## config.mk

```make
export PLATFORM = asap7
export DESIGN_NAME = initiator_cale_de_control
export DESIGN_NICKNAME = d
export VERILOG_FILES = /design/src/rtl/initiator_cale_de_control.sv
export SDC_FILE = /design/constraint.sdc
export NUM_CORES = 1
export LEC_CHECK = 0
export BUFFER_PORTS_ARGS = -buffer_cell BUFx2_ASAP7_75t_R
export CAP_MARGIN = 20
export CORE_UTILIZATION = 52
export CORNER = BC
export CTS_CLUSTER_DIAMETER = 5
export DETAILED_ROUTE_END_ITERATION = 10
export PLACE_DENSITY = 0.77
export SYNTH_ARGS = -nofsm -noshare
export SYNTH_HDL_FRONTEND = slang
export SYNTH_SLANG_ARGS = --single-unit
```

## constraint.sdc

```tcl
# times in ps, capacitances in fF
create_clock -name clk -period 175 [get_ports clk]
set_clock_uncertainty 15 [all_clocks]
set_input_delay 26.25 -clock clk [delete_from_list [all_inputs] [get_ports clk]]
set_output_delay 26.25 -clock clk [all_outputs]
set_load 1 [all_outputs]
```

## src/rtl/initiator_cale_de_control.sv

```systemverilog
// Host-side start/busy/readyS initiator: operand FIFO, start pulse of START_CYC cycles, result capture.
// op_ready drops while the FIFO is full; `define TIMEOUT_EN adds a sticky abort on stuck WAIT states.
module initiator_cale_de_control #(
  parameter int width     = 8,
  parameter int DEPTH     = 4,
  parameter int START_CYC = 2,
  parameter int TIMEOUT   = 64
) (
  input  logic             clk,
  input  logic             reset,
  input  logic             op_valid,
  output logic             op_ready,
  input  logic [width-1:0] op_data,
  output logic             start,
  output logic [width-1:0] operand_out,
  input  logic             busy,
  input  logic             readyS,
  input  logic [width-1:0] result_in,
  output logic             res_valid,
  output logic [width-1:0] res_data,
  output logic [7:0]       txn_cnt,
  output logic             timeout_err
);
  localparam int AW = $clog2(DEPTH);
  localparam int SW = $clog2(START_CYC + 1);
  localparam logic [AW:0] FULL_CNT = (AW+1)'(DEPTH);

  if (DEPTH < 2 || (DEPTH & (DEPTH - 1)) != 0) begin : g_bad_depth
    $error("DEPTH must be a power of two >= 2");
  end
  if (START_CYC < 2) begin : g_bad_start
    $error("START_CYC must be >= 2");
  end
  if (TIMEOUT < 1) begin : g_bad_timeout
    $error("TIMEOUT must be >= 1");
  end

  typedef enum logic [2:0] {
    IDLE, START_HI, START_LO, WAIT_BUSY, WAIT_DONE, CAPTURE
  } state_t;

  state_t           state;
  logic [SW-1:0]    st_cnt;
  logic [width-1:0] mem [DEPTH];
  logic [AW-1:0]    wr_ptr, rd_ptr;
  logic [AW:0]      count;
  logic             push, pop, timeout_hit;

  // A full FIFO refuses the write even when the FSM pops in the same cycle.
  assign op_ready = (count != FULL_CNT);
  assign push     = op_valid & op_ready;
  assign pop      = (state == IDLE) && (count != '0) && readyS;

  always_ff @(posedge clk) begin
    if (push) mem[wr_ptr] <= op_data;
  end

  always_ff @(posedge clk) begin
    if (reset) begin
      wr_ptr <= '0;
      rd_ptr <= '0;
      count  <= '0;
    end else begin
      if (push) wr_ptr <= wr_ptr + 1'b1;
      if (pop)  rd_ptr <= rd_ptr + 1'b1;
      case ({push, pop})
        2'b10:   count <= count + 1'b1;
        2'b01:   count <= count - 1'b1;
        default: count <= count;
      endcase
    end
  end

  always_ff @(posedge clk) begin
    if (reset) begin
      state       <= IDLE;
      start       <= 1'b0;
      st_cnt      <= '0;
      operand_out <= '0;
      res_valid   <= 1'b0;
      res_data    <= '0;
      txn_cnt     <= '0;
    end else begin
      res_valid <= 1'b0;
      case (state)
        IDLE: begin
          if (pop) begin
            operand_out <= mem[rd_ptr];
            start       <= 1'b1;
            st_cnt      <= SW'(1);
            state       <= START_HI;
          end
        end
        START_HI: begin
          if (st_cnt == SW'(START_CYC)) begin
            start <= 1'b0;
            state <= START_LO;
          end else begin
            st_cnt <= st_cnt + 1'b1;
          end
        end
        START_LO: state <= WAIT_BUSY;
        WAIT_BUSY: begin
          if (busy)             state <= WAIT_DONE;
          else if (timeout_hit) state <= IDLE;
        end
        // busy dominates: readyS alone does not end the transaction
        WAIT_DONE: begin
          if (!busy && readyS)  state <= CAPTURE;
          else if (timeout_hit) state <= IDLE;
        end
        CAPTURE: begin
          res_data  <= result_in;
          res_valid <= 1'b1;
          txn_cnt   <= txn_cnt + 1'b1;
          state     <= IDLE;
        end
        default: state <= IDLE;
      endcase
    end
  end

`ifdef TIMEOUT_EN
  localparam int TW = $clog2(TIMEOUT + 1);
  logic [TW-1:0] to_cnt;
  logic          in_wait, leave_wait;

  assign in_wait     = (state == WAIT_BUSY) || (state == WAIT_DONE);
  assign leave_wait  = ((state == WAIT_BUSY) && busy) ||
                       ((state == WAIT_DONE) && !busy && readyS);
  // Hits on the TIMEOUT-th consecutive cycle spent in one WAIT state.
  assign timeout_hit = in_wait && (to_cnt == TW'(TIMEOUT - 1));

  always_ff @(posedge clk) begin
    if (reset) begin
      to_cnt      <= '0;
      timeout_err <= 1'b0;
    end else begin
      if (!in_wait || leave_wait || timeout_hit) to_cnt <= '0;
      else                                       to_cnt <= to_cnt + 1'b1;
      if (timeout_hit && !leave_wait) timeout_err <= 1'b1;
    end
  end
`else
  assign timeout_hit = 1'b0;
  assign timeout_err = 1'b0;
`endif

endmodule
```

## asap7_excerpts/config.mk

```make
# From asap7/config.mk (excerpt)
# The design's config.mk overrides what is set with ?=.
export DONT_USE_CELLS          = *x1p*_ASAP7* *xp*_ASAP7*
export DONT_USE_CELLS          += SDF* ICG*
export IO_PLACER_H             ?= M4
export IO_PLACER_V             ?= M5
export PLACE_DENSITY ?= 0.60
export MIN_ROUTING_LAYER       ?= M2
export MIN_CLK_ROUTING_LAYER   ?= M4
export MAX_ROUTING_LAYER       ?= M7
```

## asap7_excerpts/tech.lef

```lef
# From asap7/lef/asap7_tech_1x_201209.lef (excerpt)
LAYER M1
  TYPE ROUTING ;
  DIRECTION VERTICAL ;
  PITCH 0.036 ;
  WIDTH 0.018 ;
END M1
LAYER M2
  TYPE ROUTING ;
  DIRECTION HORIZONTAL ;
  WIDTH 0.018 ;
  PITCH 0.045 0.036 ;
END M2
LAYER M3
  TYPE ROUTING ;
  DIRECTION VERTICAL ;
  PITCH 0.036 ;
  WIDTH 0.018 ;
END M3
LAYER M4
  TYPE ROUTING ;
  DIRECTION HORIZONTAL ;
  PITCH 0.048 ;
  WIDTH 0.024 ;
END M4
LAYER M5
  TYPE ROUTING ;
  DIRECTION VERTICAL ;
  PITCH 0.048 ;
  WIDTH 0.024 ;
END M5
LAYER M6
  TYPE ROUTING ;
  DIRECTION HORIZONTAL ;
  PITCH 0.064 ;
  WIDTH 0.032 ;
END M6
LAYER M7
  TYPE ROUTING ;
  DIRECTION VERTICAL ;
  PITCH 0.064 ;
  WIDTH 0.032 ;
  TYPE ROUTING ;
  DIRECTION VERTICAL ;
END M7
# From asap7/lef/asap7sc7p5t_28_R_1x_220121a.lef (excerpt)
SITE asap7sc7p5t
  CLASS CORE ;
  SIZE 0.054 BY 0.270 ;
END asap7sc7p5t
```

## asap7_excerpts/setRC.tcl

```tcl
# From asap7/setRC.tcl (excerpt)
# Resistance in kohm and capacitance in fF, per um of wire. Final timing uses extracted values instead.
set_layer_rc -layer M2 -resistance 4.62311E-02 -capacitance 1.84542E-01
set_layer_rc -layer M3 -resistance 3.63251E-02 -capacitance 1.53955E-01
set_layer_rc -layer M4 -resistance 2.03083E-02 -capacitance 1.89434E-01
set_layer_rc -layer M5 -resistance 1.93005E-02 -capacitance 1.71593E-01
set_layer_rc -layer M6 -resistance 1.18619E-02 -capacitance 1.76146E-01
set_layer_rc -layer M7 -resistance 1.25311E-02 -capacitance 1.47030E-01
set_wire_rc -signal -resistance 3.23151E-02 -capacitance 1.73323E-01
set_wire_rc -clock -resistance 5.13971E-02 -capacitance 1.44549E-01
```

## asap7_excerpts/cells.lib

```liberty
/* Parts of the Liberty data used for synthesis and timing (excerpt, values as in the source). It
   holds, for a selection of cell families, the type with the most instances after synthesis (run
   1). Some cells of the worst setup path after layout (run 1) are included. Delay tables are given
   for some arcs of that path, cut to the rows and columns near its slews and loads. All files have
   the units and conditions of the first. Other cells, attributes and tables are omitted. */
/* asap7/lib/NLDM/asap7sc7p5t_INVBUF_RVT_FF_nldm_220122.lib.gz */
library (asap7sc7p5t_INVBUF_RVT_FF_nldm_211120) {
  delay_model : table_lookup;
  capacitive_load_unit (1,ff);
  leakage_power_unit : "1pW";
  time_unit : "1ps";
  voltage_unit : "1V";
  input_threshold_pct_fall : 50;
  input_threshold_pct_rise : 50;
  nom_temperature : 0;
  nom_voltage : 0.77;
  output_threshold_pct_fall : 50;
  output_threshold_pct_rise : 50;
  slew_lower_threshold_pct_fall : 10;
  slew_lower_threshold_pct_rise : 10;
  slew_upper_threshold_pct_fall : 90;
  slew_upper_threshold_pct_rise : 90;
  operating_conditions (PVT_0P77V_0C) {
    process : 1;
    temperature : 0;
    voltage : 0.77;
  }
  cell (INVx1_ASAP7_75t_R) {
    area : 0.04374;
    leakage_power () {
      value : 32.6162;
    }
    pin (Y) {
      direction : output;
      function : "!A";
    }
    pin (A) {
      direction : input;
      capacitance : 0.683716;
    }
  }
}
/* asap7/lib/NLDM/asap7sc7p5t_SIMPLE_RVT_FF_nldm_211120.lib.gz */
library (asap7sc7p5t_SIMPLE_RVT_FF_nldm_250407) {
  lu_table_template (delay_template_7x7) {
    variable_1 : input_net_transition;
    variable_2 : total_output_net_capacitance;
  }
  cell (AND2x4_ASAP7_75t_R) {
    area : 0.1458;
    pin (Y) {
      direction : output;
      function : "(A * B)";
      timing () {
        related_pin : "B";
        timing_sense : positive_unate;
        timing_type : combinational;
        cell_rise (delay_template_7x7) {
          index_1 ("10, 20");
          index_2 ("2.88, 5.76, 11.52");
          values ( \
            "15.5063, 17.9984, 22.314", \
            "18.0845, 20.5913, 24.9055" \
          );
        }
      }
    }
    pin (A) {
      direction : input;
      capacitance : 1.12829;
    }
    pin (B) {
      direction : input;
      capacitance : 1.0873;
    }
  }
  cell (NAND2x1_ASAP7_75t_R) {
    area : 0.08748;
    cell_leakage_power : 73.0228;
    leakage_power () {
      value : 73.0228;
    }
    pin (Y) {
      direction : output;
      function : "(!A) + (!B)";
    }
    pin (A) {
      direction : input;
      capacitance : 1.07898;
    }
    pin (B) {
      direction : input;
      capacitance : 1.08055;
    }
  }
  cell (NOR2x1_ASAP7_75t_R) {
    area : 0.08748;
    cell_leakage_power : 45.8729;
    leakage_power () {
      value : 45.8729;
    }
    pin (Y) {
      direction : output;
      function : "(!A * !B)";
    }
    pin (A) {
      direction : input;
      capacitance : 1.08944;
    }
    pin (B) {
      direction : input;
      capacitance : 1.10419;
    }
  }
  cell (OR3x1_ASAP7_75t_R) {
    area : 0.08748;
    pin (Y) {
      direction : output;
      function : "(A) + (B) + (C)";
      timing () {
        related_pin : "C";
        timing_sense : positive_unate;
        timing_type : combinational;
        cell_fall (delay_template_7x7) {
          index_1 ("10, 20");
          index_2 ("1.44, 2.88");
          values ( \
            "23.1986, 27.4568", \
            "24.8895, 29.1497" \
          );
        }
      }
    }
    pin (A) {
      direction : input;
      capacitance : 0.653695;
    }
    pin (B) {
      direction : input;
      capacitance : 0.613187;
    }
    pin (C) {
      direction : input;
      capacitance : 0.646268;
    }
  }
  cell (OR4x2_ASAP7_75t_R) {
    area : 0.11664;
    pin (Y) {
      direction : output;
      function : "(A) + (B) + (C) + (D)";
      timing () {
        related_pin : "A";
        timing_sense : positive_unate;
        timing_type : combinational;
        cell_fall (delay_template_7x7) {
          index_1 ("20, 40, 80");
          index_2 ("1.44, 2.88, 5.76");
          values ( \
            "31.5545, 34.8224, 40.0703", \
            "37.1811, 40.4556, 45.665", \
            "45.9979, 49.3401, 54.6352" \
          );
        }
      }
    }
    pin (A) {
      direction : input;
      capacitance : 0.656953;
    }
    pin (B) {
      direction : input;
      capacitance : 0.61397;
    }
    pin (C) {
      direction : input;
      capacitance : 0.611683;
    }
    pin (D) {
      direction : input;
      capacitance : 0.629715;
    }
  }
  cell (OR5x1_ASAP7_75t_R) {
    area : 0.11664;
    pin (Y) {
      direction : output;
      function : "(A) + (B) + (C) + (D) + (E)";
      timing () {
        related_pin : "B";
        timing_sense : positive_unate;
        timing_type : combinational;
        cell_fall (delay_template_7x7) {
          index_1 ("10, 20, 40");
          index_2 ("1.44, 2.88, 5.76");
          values ( \
            "31.7457, 36.8997, 45.3924", \
            "33.8186, 38.9584, 47.469", \
            "37.9151, 43.0967, 51.6327" \
          );
        }
      }
    }
    pin (A) {
      direction : input;
      capacitance : 0.56734;
    }
    pin (B) {
      direction : input;
      capacitance : 0.522478;
    }
    pin (C) {
      direction : input;
      capacitance : 0.520474;
    }
    pin (D) {
      direction : input;
      capacitance : 0.52088;
    }
    pin (E) {
      direction : input;
      capacitance : 0.561649;
    }
  }
  cell (XNOR2x1_ASAP7_75t_R) {
    area : 0.17496;
    pin (Y) {
      direction : output;
      function : "(A * B) + (!A * !B)";
      timing () {
        related_pin : "B";
        timing_sense : non_unate;
        timing_type : combinational;
        cell_rise (delay_template_7x7) {
          index_1 ("5, 10, 20");
          index_2 ("0.72, 1.44");
          values ( \
            "7.48955, 9.42992", \
            "8.69749, 10.626", \
            "10.4827, 12.7339" \
          );
        }
      }
    }
    pin (A) {
      direction : input;
      capacitance : 1.68122;
    }
    pin (B) {
      direction : input;
      capacitance : 1.69924;
    }
  }
}
/* asap7/lib/NLDM/asap7sc7p5t_SEQ_RVT_FF_nldm_220123.lib */
library (asap7sc7p5t_SEQ_RVT_FF_nldm_220123) {
  lu_table_template (delay_template_7x7) {
    variable_1 : input_net_transition;
    variable_2 : total_output_net_capacitance;
  }
  cell (DFFHQNx1_ASAP7_75t_R) {
    area : 0.2916;
    leakage_power () {
      value : 150.698;
    }
    pin (QN) {
      direction : output;
      function : "IQN";
      timing () {
        related_pin : "CLK";
        timing_sense : non_unate;
        timing_type : rising_edge;
        cell_fall (delay_template_7x7) {
          index_1 ("10, 20, 40");
          index_2 ("1.44, 2.88");
          values ( \
            "37.3171, 43.095", \
            "40.0331, 45.8049", \
            "43.9543, 49.7248" \
          );
        }
      }
    }
    pin (CLK) {
      direction : input;
      capacitance : 0.52201;
    }
    pin (D) {
      direction : input;
      capacitance : 0.62135;
    }
    ff (IQN,IQNN) {
      clocked_on : "CLK";
      next_state : "!D";
    }
  }
}
```

Cells and area after synthesis (run 1), for the excerpt's cell types.
Cells by type: DFFHQNx1 (count 70, total area 20.412 um^2); INVx1 (count 44, total area 1.925 um^2); NAND2x1 (count 38, total area 3.324 um^2); NOR2x1 (count 29, total area 2.537 um^2); OR3x1 (count 18, total area 1.575 um^2); XNOR2x1 (count 1, total area 0.175 um^2); AND2x4 (count 1, total area 0.146 um^2); OR4x2 (count 1, total area 0.117 um^2); OR5x1 (count 1, total area 0.117 um^2); other types (21) (count 155, total area 15.965 um^2); all cells (count 358, total area 46.292 um^2).

Cell delays on the worst setup path of the routed design (run 1). Extracted parasitics: loads include the wires, and delays are computed at the effective capacitance, not at the whole load.

Path type: register to register. Launch clock arrival: 46.4 ps.

Arc by arc: DFFHQNx1 (pins CLK to QN, transitions rise to fall, wire delay to the input 0.0 ps, input transition 27.0 ps, load 1.48 fF, arc delay 41.5 ps); OR3x1 (pins C to Y, transitions fall to fall, wire delay to the input 0.1 ps, input transition 17.6 ps, load 1.44 fF, arc delay 24.4 ps); OR5x1 (pins B to Y, transitions fall to fall, wire delay to the input 0.2 ps, input transition 12.3 ps, load 3.90 fF, arc delay 40.2 ps); OR4x2 (pins A to Y, transitions fall to fall, wire delay to the input 0.5 ps, input transition 28.9 ps, load 2.46 fF, arc delay 36.3 ps); XNOR2x1 (pins B to Y, transitions fall to rise, wire delay to the input 0.2 ps, input transition 15.0 ps, load 1.26 fF, arc delay 11.1 ps); AND2x4 (pins B to Y, transitions rise to rise, wire delay to the input 0.1 ps, input transition 14.2 ps, load 0.76 fF, arc delay 14.8 ps).

Data arrival time: 215.8 ps. Data required time: 199.4 ps. Slack: -16.4 ps.

==> results.md, run 1 <==
- Drt total wl: 932 µm
- Result of the run: finished, violations left
- Setup Crit Path Kind: reg2reg
- Vias/cell: 6.270
- Crit-path cells: OR3x1, OR5x1, OR4x2, XNOR2x1, AND2x4
- Leftover overflow at the end of global routing: 0
- Capturing element type of the critical path: register
- Failing checks: negative setup slack
- Share of cells above drive strength 1: 0.5400
- P_leak: 43.85 nW
- Post-synthesis instance area: 46.29 µm²
- Gate family responsible for the most delay along the worst path: simple AND/OR/NAND/NOR gates
- Endpoint arrival time on the critical path: 216 ps
- Worst IR Drop VDD: 9.704 mV
- Syn_nets: 379
- Post-Route Setup TNS: -315.0 ps
- Clock transition at the registers of the reported paths: 27 ps
- Max H-tree Level: 3
- Final RePlAce weighted congestion: 0.5615
- Req. time, crit path: 199 ps
- Via count of the first global-routing pass: 3291
- Fin nets: 503
- TritonCTS clock tree: built
- Placement Setup Slack: -17.23 ps
- Area enclosed by the die boundary: 130.8 µm²
- Core occupancy in the finished layout: 0.7250
- Count of placed standard cells in the final layout, fillers left out: 555
- Post-layout minimum cycle time: 191.4 ps
- Initial core utilization: 0.5367
- Number of hold-slack violations in the final timing report: 0
- Basic-gate share of the synthesized area counting and, or, nand and nor cells: 0.2485
- Wire length of the first global-routing pass: 1482 µm
- Sort of element at the start of the critical path: register
- XOR/XNOR Fraction of Synth Area: 0.02110
- Total number of vias: 3480
- Clock latency of the later-clocked register in the worst-skew pair: 47 ps
- Root buffer cell: BUFx2_ASAP7_75t_R
- Unrepaired setup endpoints after global routing: yes
- Min-Delay Path Class: in2reg
- Buffer depth of the longest clock path: 2
- Sequential fraction of the synthesis area: 0.4409
- Most common library cell in the layout ignoring fill and taps: BUFx2_ASAP7_75t_R
- Post-synthesis area per instance: 0.1293 µm²
- Number of clock sinks seen by CTS: 70
- Drt first pass iters: 4
- Setup ws final: -16.38 ps
- Count of final max-slew check failures: 0
- Count of inserted antenna diode cells: 0
- Height of the chip: 11.44 µm
- Maximum number of pins on one net before global-route repair: 17
- Pwr per Cell Area: 36680 mW/mm²
- Site row count: 34
- Post-route DRC violation count: 0
- Final Cycle Share: 1.094
- Detailed-route wire length per cell: 1.679 µm
- Combined buffer and inverter count along the critical path: 0
- I/O pin total: 49
- Synth Warn #: 1
- Final setup violation count: 42
- Number of antenna-violating nets in the routed design: 0
- Total track usage: 0.08599
- Peak clock frequency supported by timing: 5.225 GHz
- Port Buf Inserts: 47
- Area fraction in compound gates after synthesis: 0.1959
- HPWL reported at the end of detailed placement: 549.1 µm
- Core Area: 86.26 µm²
- Flop and latch count out of synthesis: 70
- X dimension of the die: 11.44 µm
- Maximum net fanout on the critical path: 5
- Commonest non-fill, non-tap cells in the layout: BUFx2_ASAP7_75t_R, DFFHQNx1_ASAP7_75t_R, INVx1_ASAP7_75t_R
- Largest family of logic cells by synthesized area: simple AND/OR/NAND/NOR gates
- Worst-margin pin slew: 51.11 ps
- Crit path largest cell delay: 42 ps
- Cell with the largest stage delay on the worst path: DFFHQNx1_ASAP7_75t_R
- First DRT Iteration DRCs: 72
- Number of buffers inserted during clock tree synthesis: 9
- Adder and majority gate portion of the synthesized area: 0
- Max-slew headroom: 0.8403
- Layout overhead on the synthesized area: 35.09%
- Maximum Capacitance Violations: 0
- Number of different library cells in the post-synthesis netlist: 30
- Gate count after technology mapping: 358
- Worst slack on hold paths: 1.527 ps
- Placed Cells incl. Taps: 482
==> worst register-to-register path, stage delays in order, from the launching register on <==
cell and delay [ps]:
DFFHQNx1_ASAP7_75t_R 42, OR3x1_ASAP7_75t_R 25, OR5x1_ASAP7_75t_R 40, OR4x2_ASAP7_75t_R 37, XNOR2x1_ASAP7_75t_R 11, AND2x4_ASAP7_75t_R 15
==> kinds of logic (layout without fill, tap and decap cells) <==
logic type	after synthesis	in the layout
AO/OA/AOI/OAI	82	82
AND/OR/NAND/NOR	128	128
buffers and inverters	71	200
XOR/XNOR	6	6
other	1	1
flip-flops	70	70
==> power by group <==
group	switching [mW]	internal, mW
clock	0.231	0.216
sequential	0.137	0.860
combinational	0.343	0.508
==> through the flow <==
stage | power, mW | area [µm²]
floorplan | 1.582 | 47.68
global route | 2.358 | 62.53
global placement | 1.703 | 53.26
CTS | 2.242 | 60.77
finish | 2.294 | 62.53
detailed placement | 1.712 | 53.26
==> final cells by class <==
| class | count | area [µm²] |
|---|---|---|
| fillers | 369 | 23.72 |
| repair buffers | 139 | 12.41 |
| tie cells | 1 | 0.04374 |
| well taps | 68 | 1.983 |
| inverters | 45 | 2.027 |
| multi-input cells | 216 | 23.84 |
| clock inverters | 3 | 0.2624 |
| flip-flops and latches | 70 | 20.46 |
| clock buffers | 13 | 1.516 |
==> repair_timing <==
item | in CTS | in global routing
hold endpoints to repair | 49 | 1
gates resized for setup | 38 | 21
cloned | 3 | 1
setup endpoints to repair | 37 | 52
hold buffers | 40 | 1
setup buffers | 4 | 8
pin swaps | 4 | 9
==> routing by layer <==
| metal | track usage | vias to the layer above | share of wire | routed length (µm) |
|---|---|---|---|---|
| M1 | - | 1415 | - | - |
| M2 | 0.1829 | 1849 | 0.37 | 342 |
| M3 | 0.1801 | 178 | 0.51 | 478 |
| M4 | 0.02615 | 38 | 0.080 | 75 |
| M5 | 0.02892 | 0 | 0.039 | 36 |
| M6 | 0 | 0 | 0 | 0 |
| M7 | 0 | - | 0 | 0 |
==> cells in the mapped netlist (all sizes together) <==
library cell	number	area, µm²
OA211	26	3.033
OR2	4	0.3499
TIELO	1	0.04374
XNOR2	6	0.9769
NAND3	1	0.1604
AND3	15	1.312
BUF	26	2.304
AO221	1	0.1458
AND4	2	0.2041
OR4	3	0.3208
OR5	1	0.1166
INV	45	1.983
OA21	12	1.225
DFFHQN	70	20.41
OR3	18	1.575
AOI21	4	0.4666
NOR2	29	2.537
AO21	28	2.449
OAI21	3	0.3499
NAND2	39	3.470
AND2	16	1.458
AOI211	8	1.400
==> state kept, by name, indices dropped and copies added, names as in the netlist <==
signal       cells
count            3
start            1
wr_ptr           2
res_valid        1
operand_out      8
mem             32
rd_ptr           2
res_data         8
st_cnt           2
txn_cnt          8
state            3
==> path summary, 6_finish.rpt <==
path                            startpoint          to  slack, ps  cells after the start
worst max-delay path            txn_cnt[2]  txn_cnt[7]        -16                      5
worst min-delay path                  busy    state[2]          2                      5
worst max register to register  txn_cnt[2]  txn_cnt[7]        -16                      5
worst min register to register   mem[3][1]   mem[3][1]         34                      2
Note: power is estimated with default switching activity, not from simulation.
==> inputs of run 2 (changes only) <==
--- a/config.mk
+++ b/config.mk
@@ -7,11 +7,11 @@
 export LEC_CHECK = 0
 export BUFFER_PORTS_ARGS = -buffer_cell BUFx2_ASAP7_75t_R
 export CAP_MARGIN = 20
-export CORE_UTILIZATION = 52
+export CORE_UTILIZATION = 45
 export CORNER = BC
 export CTS_CLUSTER_DIAMETER = 5
 export DETAILED_ROUTE_END_ITERATION = 10
-export PLACE_DENSITY = 0.77
+export PLACE_DENSITY = 0.69
 export SYNTH_ARGS = -nofsm -noshare
 export SYNTH_HDL_FRONTEND = slang
 export SYNTH_SLANG_ARGS = --single-unit
==> run 2 against run 1 <==
  * The flow still finishes with violations (negative setup slack)
  * Sequential cell count unchanged
  * Clock power up 26%
  * Clock-buffer cell count up 2
  * Die area up 13%
  * Hold slack better by 0.53 ps
  * Cell count up 2.0%
  * Critical path type unchanged
  * Largest cell class unchanged
  * Largest power group unchanged
==> results.md, run 2 (synthesis gave the netlist of run 1 again) <==
- Crit-path cells: OR3x1, OR5x1, OR4x2, XNOR2x1, AND2x4
- Vias/cell: 5.949 (-5.1%)
- R2R Path End: txn_cnt[7]
- First DRT Iteration DRCs: 49 (-32%)
- Result of the run: finished, violations left
- Worst slack on hold paths: 2.057 ps (+0.5300 ps)
- Maximum number of pins on one net before global-route repair: 32 (+15)
- Endpoint of the most critical setup path: txn_cnt[7]
- Capturing element type of the critical path: register
- Fin nets: 508 (+0.99%)
- Max H-tree Level: 3 (unchanged)
- Most common library cell in the layout ignoring fill and taps: BUFx2_ASAP7_75t_R
- Core Area: 100.9 µm² (+17%)
- Top layer reached by signal wires: M5
- Cell with the largest stage delay on the worst path: DFFHQNx1_ASAP7_75t_R
- Drt total wl: 893 µm (-4.2%)
- Drt first pass iters: 3 (-1)
- Share of cells above drive strength 1: 0.5325 (-0.007521)
- Combined buffer and inverter count along the critical path: 0 (unchanged)
- Worst IR Drop VDD: 12.65 mV (+30%)
- Gate family responsible for the most delay along the worst path: simple AND/OR/NAND/NOR gates
- Setup ws final: -12.60 ps (+3.778 ps)
- Number of antenna-violating nets in the routed design: 0 (unchanged)
- I/O pin total: 49 (unchanged)
- Worst min-delay path startpoint: busy
- Cell count along the critical path: 5 (unchanged)
- Largest register by flop count: mem
- Count of inserted antenna diode cells: 0 (unchanged)
- Sort of element at the start of the critical path: register
- Count of placed standard cells in the final layout, fillers left out: 566 (+2.0%)
- Setup Crit Path Kind: reg2reg
- Post-layout minimum cycle time: 187.6 ps (-3.778 ps)
- Number of buffers inserted during clock tree synthesis: 9 (unchanged)
- Worst-case reg-to-reg path depth: 5 (unchanged)
- Final setup violation count: 42 (unchanged)
- Final RePlAce weighted congestion: 0.5042 (-10%)
- Placed Cells incl. Taps: 488 (+1.2%)
- Buffer depth of the longest clock path: 2 (unchanged)
- Minimum setup slack among reg-to-reg paths: -13 ps (+4 ps)
- X dimension of the die: 12.14 µm (+6.2%)
- Final Cycle Share: 1.072 (-0.02159)
- Design area: 63.07 µm² (+0.86%)
- Post-route DRC violation count: 0 (unchanged)
- Total number of vias: 3367 (-3.2%)
- Crit path largest cell delay: 41 ps (about the same)
- Worst-margin pin slew: 55.31 ps (+4.199 ps)
- Source of the worst register-to-register timing path: txn_cnt[0]
- Clock transition at the registers of the reported paths: 26 ps (about the same)
- Critical path origin: txn_cnt[0]
- Wire length of the first global-routing pass: 1469 µm (-0.88%)
- Layout overhead on the synthesized area: 36.25%
- Initial core utilization: 0.4589 (-0.07780)
- Endpoint arrival time on the critical path: 212 ps (-4 ps)
- Overall power: 2.385 mW (+4.0%)
- Number of clock sinks seen by CTS: 70 (unchanged)
- Failing checks: negative setup slack
- Min-Delay Path Class: in2reg
- Max-slew headroom: 0.8272 (-0.01312)
- Maximum Capacitance Violations: 0 (unchanged)
- Clock latency of the later-clocked register in the worst-skew pair: 47 ps (about the same)
- Number of flip-flops in the largest register: 32 (unchanged)
- Port Buf Inserts: 47 (unchanged)
- Via count of the first global-routing pass: 3343 (+1.6%)
- Area enclosed by the die boundary: 147.4 µm² (+13%)
- Sum of routed wire segments on M2: 335 µm (-2.0%)
- Number of hold-slack violations in the final timing report: 0 (unchanged)
- Length of routed M4 wiring: 63 µm (-16%)
- HPWL reported at the end of detailed placement: 548.6 µm (about the same)
- DR WL M3: 467 µm (-2.3%)
- Root buffer cell: BUFx2_ASAP7_75t_R
- Placement Setup Slack: -26.76 ps (-9.528 ps)
- Site row count: 37 (+8.8%)
- Pwr per Cell Area: 37820 mW/mm² (+3.1%)
- Peak clock frequency supported by timing: 5.330 GHz (+2.0%)
- Post-Route Setup TNS: -119.3 ps (+195.7 ps)
- Commonest non-fill, non-tap cells in the layout: BUFx2_ASAP7_75t_R, DFFHQNx1_ASAP7_75t_R, INVx1_ASAP7_75t_R
- Total track usage: 0.07587 (-0.01012)
- Detailed-route wire length per cell: 1.578 µm (-6.0%)
- Leftover overflow at the end of global routing: 0 (unchanged)
- Maximum net fanout on the critical path: 4 (-1)
- Height of the chip: 12.14 µm (+6.2%)
- Core occupancy in the finished layout: 0.6252 (-0.09975)
- Count of final max-slew check failures: 0 (unchanged)
- Instance area at placement: 53.38 µm² (+0.22%)
- TritonCTS clock tree: built
- P_leak: 43.88 nW (about the same)
- Req. time, crit path: 200 ps (about the same)
- Unrepaired setup endpoints after global routing: yes
-- run 2: cell types whose count changed in the layout (fill, tap and decap cells not counted), moves of 5 or more --
cell and change:
BUFx6f_ASAP7_75t_R -5, NOR2x1_ASAP7_75t_R +5, NOR2x2_ASAP7_75t_R -5, BUFx3_ASAP7_75t_R +7
-- run 2: metal layers --
layer | global-route usage | up-vias
M3 | 0.1601 | 139
M4 | 0.02204 | 34
M1 | - | 1425
M5 | 0.02918 | 0
M6 | 0 | 0
M7 | 0 | -
M2 | 0.1581 | 1769
-- run 2: repair_timing --
action	4_1_cts	5_1_grt
setup buffers	10	3
endpoints found under the hold margin	48	6
resized for setup	19	32
setup endpoints to repair	53	64
hold buffers	40	3
pin swaps	23	20
cloned	3	3
-- run 2: worst min-delay path, stage by stage --
cell and delay, ps:
BUFx2_ASAP7_75t_R 12, INVx1_ASAP7_75t_R 7, OR4x1_ASAP7_75t_R 13, AOI21x1_ASAP7_75t_R 6, BUFx2_ASAP7_75t_R 13
-- run 2: power by group --
group          switching [mW]  internal (mW)
registers               0.128          0.859
clock network           0.232          0.329
logic                   0.340          0.498
total                   0.699           1.69
-- run 2: worst min path at each step --
stage / end / slack [ps] / cells after the start
floorplan: mem[0][0] / 14 / 1
global placement: mem[1][4] / 29 / 2
detailed placement: mem[0][0] / 29 / 2
CTS: mem[1][1] / 0.2 / 4
global route: state[2] / 0.04 / 5
finish: state[2] / 2 / 5
-- run 2: area by class of cell --
type                            instances  area, µm²
Tap cell                               74      2.158
Clock inverter                          1     0.1021
Inverter                               45      2.027
Timing Repair Buffer                  144      12.51
Multi-Input combinational cell        216      23.55
Tie cell                                1    0.04374
Clock buffer                           15      2.231
Sequential cell                        70      20.46
Fill cell                             491      37.81
==> inputs of run 3 (changes only) <==
--- a/config.mk
+++ b/config.mk
@@ -11,7 +11,8 @@
 export CORNER = BC
 export CTS_CLUSTER_DIAMETER = 5
 export DETAILED_ROUTE_END_ITERATION = 10
-export PLACE_DENSITY = 0.69
+export PLACE_DENSITY_LB_ADDON = 0.25
+export REMOVE_ABC_BUFFERS = 1
 export SYNTH_ARGS = -nofsm -noshare
 export SYNTH_HDL_FRONTEND = slang
 export SYNTH_SLANG_ARGS = --single-unit
==> run 3 against run 2 <==
  * The flow still finishes with violations (negative setup slack)
  * Design area down 6.3%
  * Worst setup slack better by 5.3 ps
  * Sequential power is 3.1% lower
  * Via count down 2.0%
  * Cell count down 2.3%
  * Power down 7.9%
  * Register-to-register slack improved by 5 ps
  * Critical path type unchanged
==> results.md, run 3 (synthesis gave the netlist of run 1 again) <==
- Result of the run: finished, violations left
- Failing checks: negative setup slack
- Overall power: 2.196 mW (-7.9%)
- Fin nets: 496 (-2.4%)
- Core Area: 100.9 µm² (unchanged)
- Post-layout minimum cycle time: 182.3 ps (-5.311 ps)
- Clock transition at the registers of the reported paths: 26 ps (about the same)
- Layer with the highest usage after global routing: M2
- Port Buf Inserts: 47 (unchanged)
- Detailed-route wire length per cell: 1.485 µm (-5.9%)
- Number of flip-flops in the largest register: 32 (unchanged)
- Clock latency of the later-clocked register in the worst-skew pair: 47 ps (about the same)
- X dimension of the die: 12.14 µm (unchanged)
- Final setup violation count: 18 (-57%)
- Share of cells above drive strength 1: 0.4614 (-0.07114)
- M4 Use GR: 0.02365 (+0.001612)
- Number of buffers inserted during clock tree synthesis: 9 (unchanged)
- Initial core utilization: 0.4589 (unchanged)
- TritonCTS clock tree: built
- Share of total power in the clock network: 0.199 (-0.036)
- Max H-tree Level: 3 (unchanged)
- Drt total wl: 821 µm (-8.1%)
- Setup ws final: -7.290 ps (+5.311 ps)
- Number of hold-slack violations in the final timing report: 0 (unchanged)
- Placement Setup Slack: -17.51 ps (+9.243 ps)
- Via count of the first global-routing pass: 3110 (-7.0%)
- I/O pin total: 49 (unchanged)
- Area enclosed by the die boundary: 147.4 µm² (unchanged)
- Total number of vias: 3299 (-2.0%)
- Instance area at placement: 52.87 µm² (-0.96%)
- Layout overhead on the synthesized area: 27.62%
- Unrepaired setup endpoints after global routing: yes
- Maximum Capacitance Violations: 0 (unchanged)
- Minimum setup slack among reg-to-reg paths: -7 ps (+5 ps)
- P_leak: 39.02 nW (-11%)
- Wire length of the first global-routing pass: 1364 µm (-7.1%)
- Area taken by multi-input logic gates: 21.84 µm² (-7.2%)
- First DRT Iteration DRCs: 45 (-8.2%)
- Site row count: 37 (unchanged)
- Fill cell instance count of the final layout: 515 (+4.9%)
- Height of the chip: 12.14 µm (unchanged)
- M3 Use GR: 0.1385 (-0.02161)
- Worst IR Drop VDD: 11.81 mV (-6.6%)
- Root buffer cell: BUFx2_ASAP7_75t_R
- Gate power share: 0.365 (+0.014)
- Buffer depth of the longest clock path: 2 (unchanged)
- Peak clock frequency supported by timing: 5.486 GHz (+2.9%)
- Vias/cell: 5.966 (+0.28%)
- Post-route DRC violation count: 0 (unchanged)
- Register area: 20.44 µm² (about the same)
- Sequential cell fraction of total power: 0.435 (+0.021)
- Count of final max-slew check failures: 0 (unchanged)
- Number of antenna-violating nets in the routed design: 0 (unchanged)
- Switching share of power: 0.3010 (+0.007891)
- Total track usage: 0.07012 (-0.005750)
- Endpoint arrival time on the critical path: 206 ps (-6 ps)
- DR WL M3: 390 µm (-16%)
- M2 Usage GRT: 0.1563 (-0.001855)
- Req. time, crit path: 199 ps (about the same)
- Pwr per Cell Area: 37170 mW/mm² (-1.7%)
- Maximum number of pins on one net before global-route repair: 32 (unchanged)
- Number of clock sinks seen by CTS: 70 (unchanged)
- Max-slew headroom: 0.8023 (-0.02483)
- Commonest non-fill, non-tap cells in the layout: BUFx2_ASAP7_75t_R, DFFHQNx1_ASAP7_75t_R, INVx1_ASAP7_75t_R
- Length of routed M4 wiring: 59 µm (-6.3%)
- Sum of routed wire segments on M2: 346 µm (+3.3%)
- Maximum net fanout on the critical path: 4 (unchanged)
- Final RePlAce weighted congestion: 0.5302 (+5.2%)
- Count of inserted antenna diode cells: 0 (unchanged)
- Final Cycle Share: 1.042 (-0.03035)
- Setup Crit Path Kind: reg2reg
- Internal: 1.535 mW (-9.0%)
- Drt first pass iters: 2 (-1)
- Capturing element type of the critical path: register
- HPWL reported at the end of detailed placement: 522.7 µm (-4.7%)
- P_sw: 0.6611 mW (-5.5%)
- Sort of element at the start of the critical path: register
- Worst-margin pin slew: 63.25 ps (+7.946 ps)
- Most common library cell in the layout ignoring fill and taps: BUFx2_ASAP7_75t_R
- Largest register by flop count: mem
- Leftover overflow at the end of global routing: 0 (unchanged)
- Design area: 59.08 µm² (-6.3%)
- Min-Delay Path Class: in2reg
==> run 3: changes by cell type in the layout (fill, tap and decap cells not counted), moves of 2 or more <==
cell / before / now
INVx2_ASAP7_75t_R: 4 / 2
AND3x1_ASAP7_75t_R: 11 / 14
BUFx3_ASAP7_75t_R: 39 / 33
BUFx6f_ASAP7_75t_R: 12 / 10
AND3x4_ASAP7_75t_R: 4 / 0
INVx1_ASAP7_75t_R: 41 / 43
NOR2x2_ASAP7_75t_R: 19 / 0
NOR2x1_ASAP7_75t_R: 10 / 29
BUFx12f_ASAP7_75t_R: 3 / 0
NAND2x2_ASAP7_75t_R: 7 / 2
NAND2x1_ASAP7_75t_R: 32 / 37
BUFx2_ASAP7_75t_R: 99 / 97
==> run 3: metrics by stage <==
stage | hold slack, ps | instances | TNS [ps] | util
CTS | 0.07837 | 546 | -54.50 | 0.5777
detailed placement | 30.93 | 486 | -276.9 | 0.5241
floorplan | 5.984 | 332 | -1767 | -
global placement | 30.84 | 486 | -258.0 | 0.5241
finish | 3.048 | 553 | -68.13 | 0.5856
global route | 0.2924 | 553 | -194.3 | 0.5856
==> run 3: final timing paths <==
check	cells past startpoint	endpoint	start
setup / recovery	5	txn_cnt[7]	txn_cnt[2]
hold / removal	5	state[2]	busy
setup reg to reg	5	txn_cnt[7]	txn_cnt[2]
hold reg to reg	2	mem[3][7]	mem[3][7]
==> run 3: routing by layer <==
metal / vias up / share of wire
M7: - / 0
M6: 0 / 0
M5: 0 / 0.029
M4: 29 / 0.072
M3: 132 / 0.48
M2: 1739 / 0.42
M1: 1399 / -
==> run 3: area by class of cell <==
class                      count  share of cell area
timing repair buffer         132              0.1841
inverter                      45             0.03381
sequential                    70              0.3460
tie                            1           0.0007404
tap                           74             0.03653
clock buffer                  12             0.02443
multi-input combinational    216              0.3697
clock inverter                 3            0.004689
==> run 3: power groups by stage <==
stage / combinational, mW / clock (mW) / sequential (mW)
2_1_floorplan: 0.504 / 0 / 1.01
5_1_grt: 0.841 / 0.465 / 0.965
4_1_cts: 0.786 / 0.445 / 0.956
3_3_place_gp: 0.704 / 0 / 0.985
3_5_place_dp: 0.706 / 0 / 0.986
6_report: 0.802 / 0.438 / 0.956
==> run 3: what timing repair did <==
item,CTS,global route
setup buffers,9,0
pin swaps,4,2
setup endpoints to repair,46,41
gates resized for setup,4,11
endpoints found under the hold margin,48,14
hold buffers,36,6
cloned,0,1
==> run 3: critical path, cell delays in order, from the launching register on <==
cell                  delay (ps)
DFFHQNx1_ASAP7_75t_R          41
OR3x1_ASAP7_75t_R             24
OR5x1_ASAP7_75t_R             34
OR4x2_ASAP7_75t_R             35
XNOR2x1_ASAP7_75t_R           11
AND2x4_ASAP7_75t_R            15
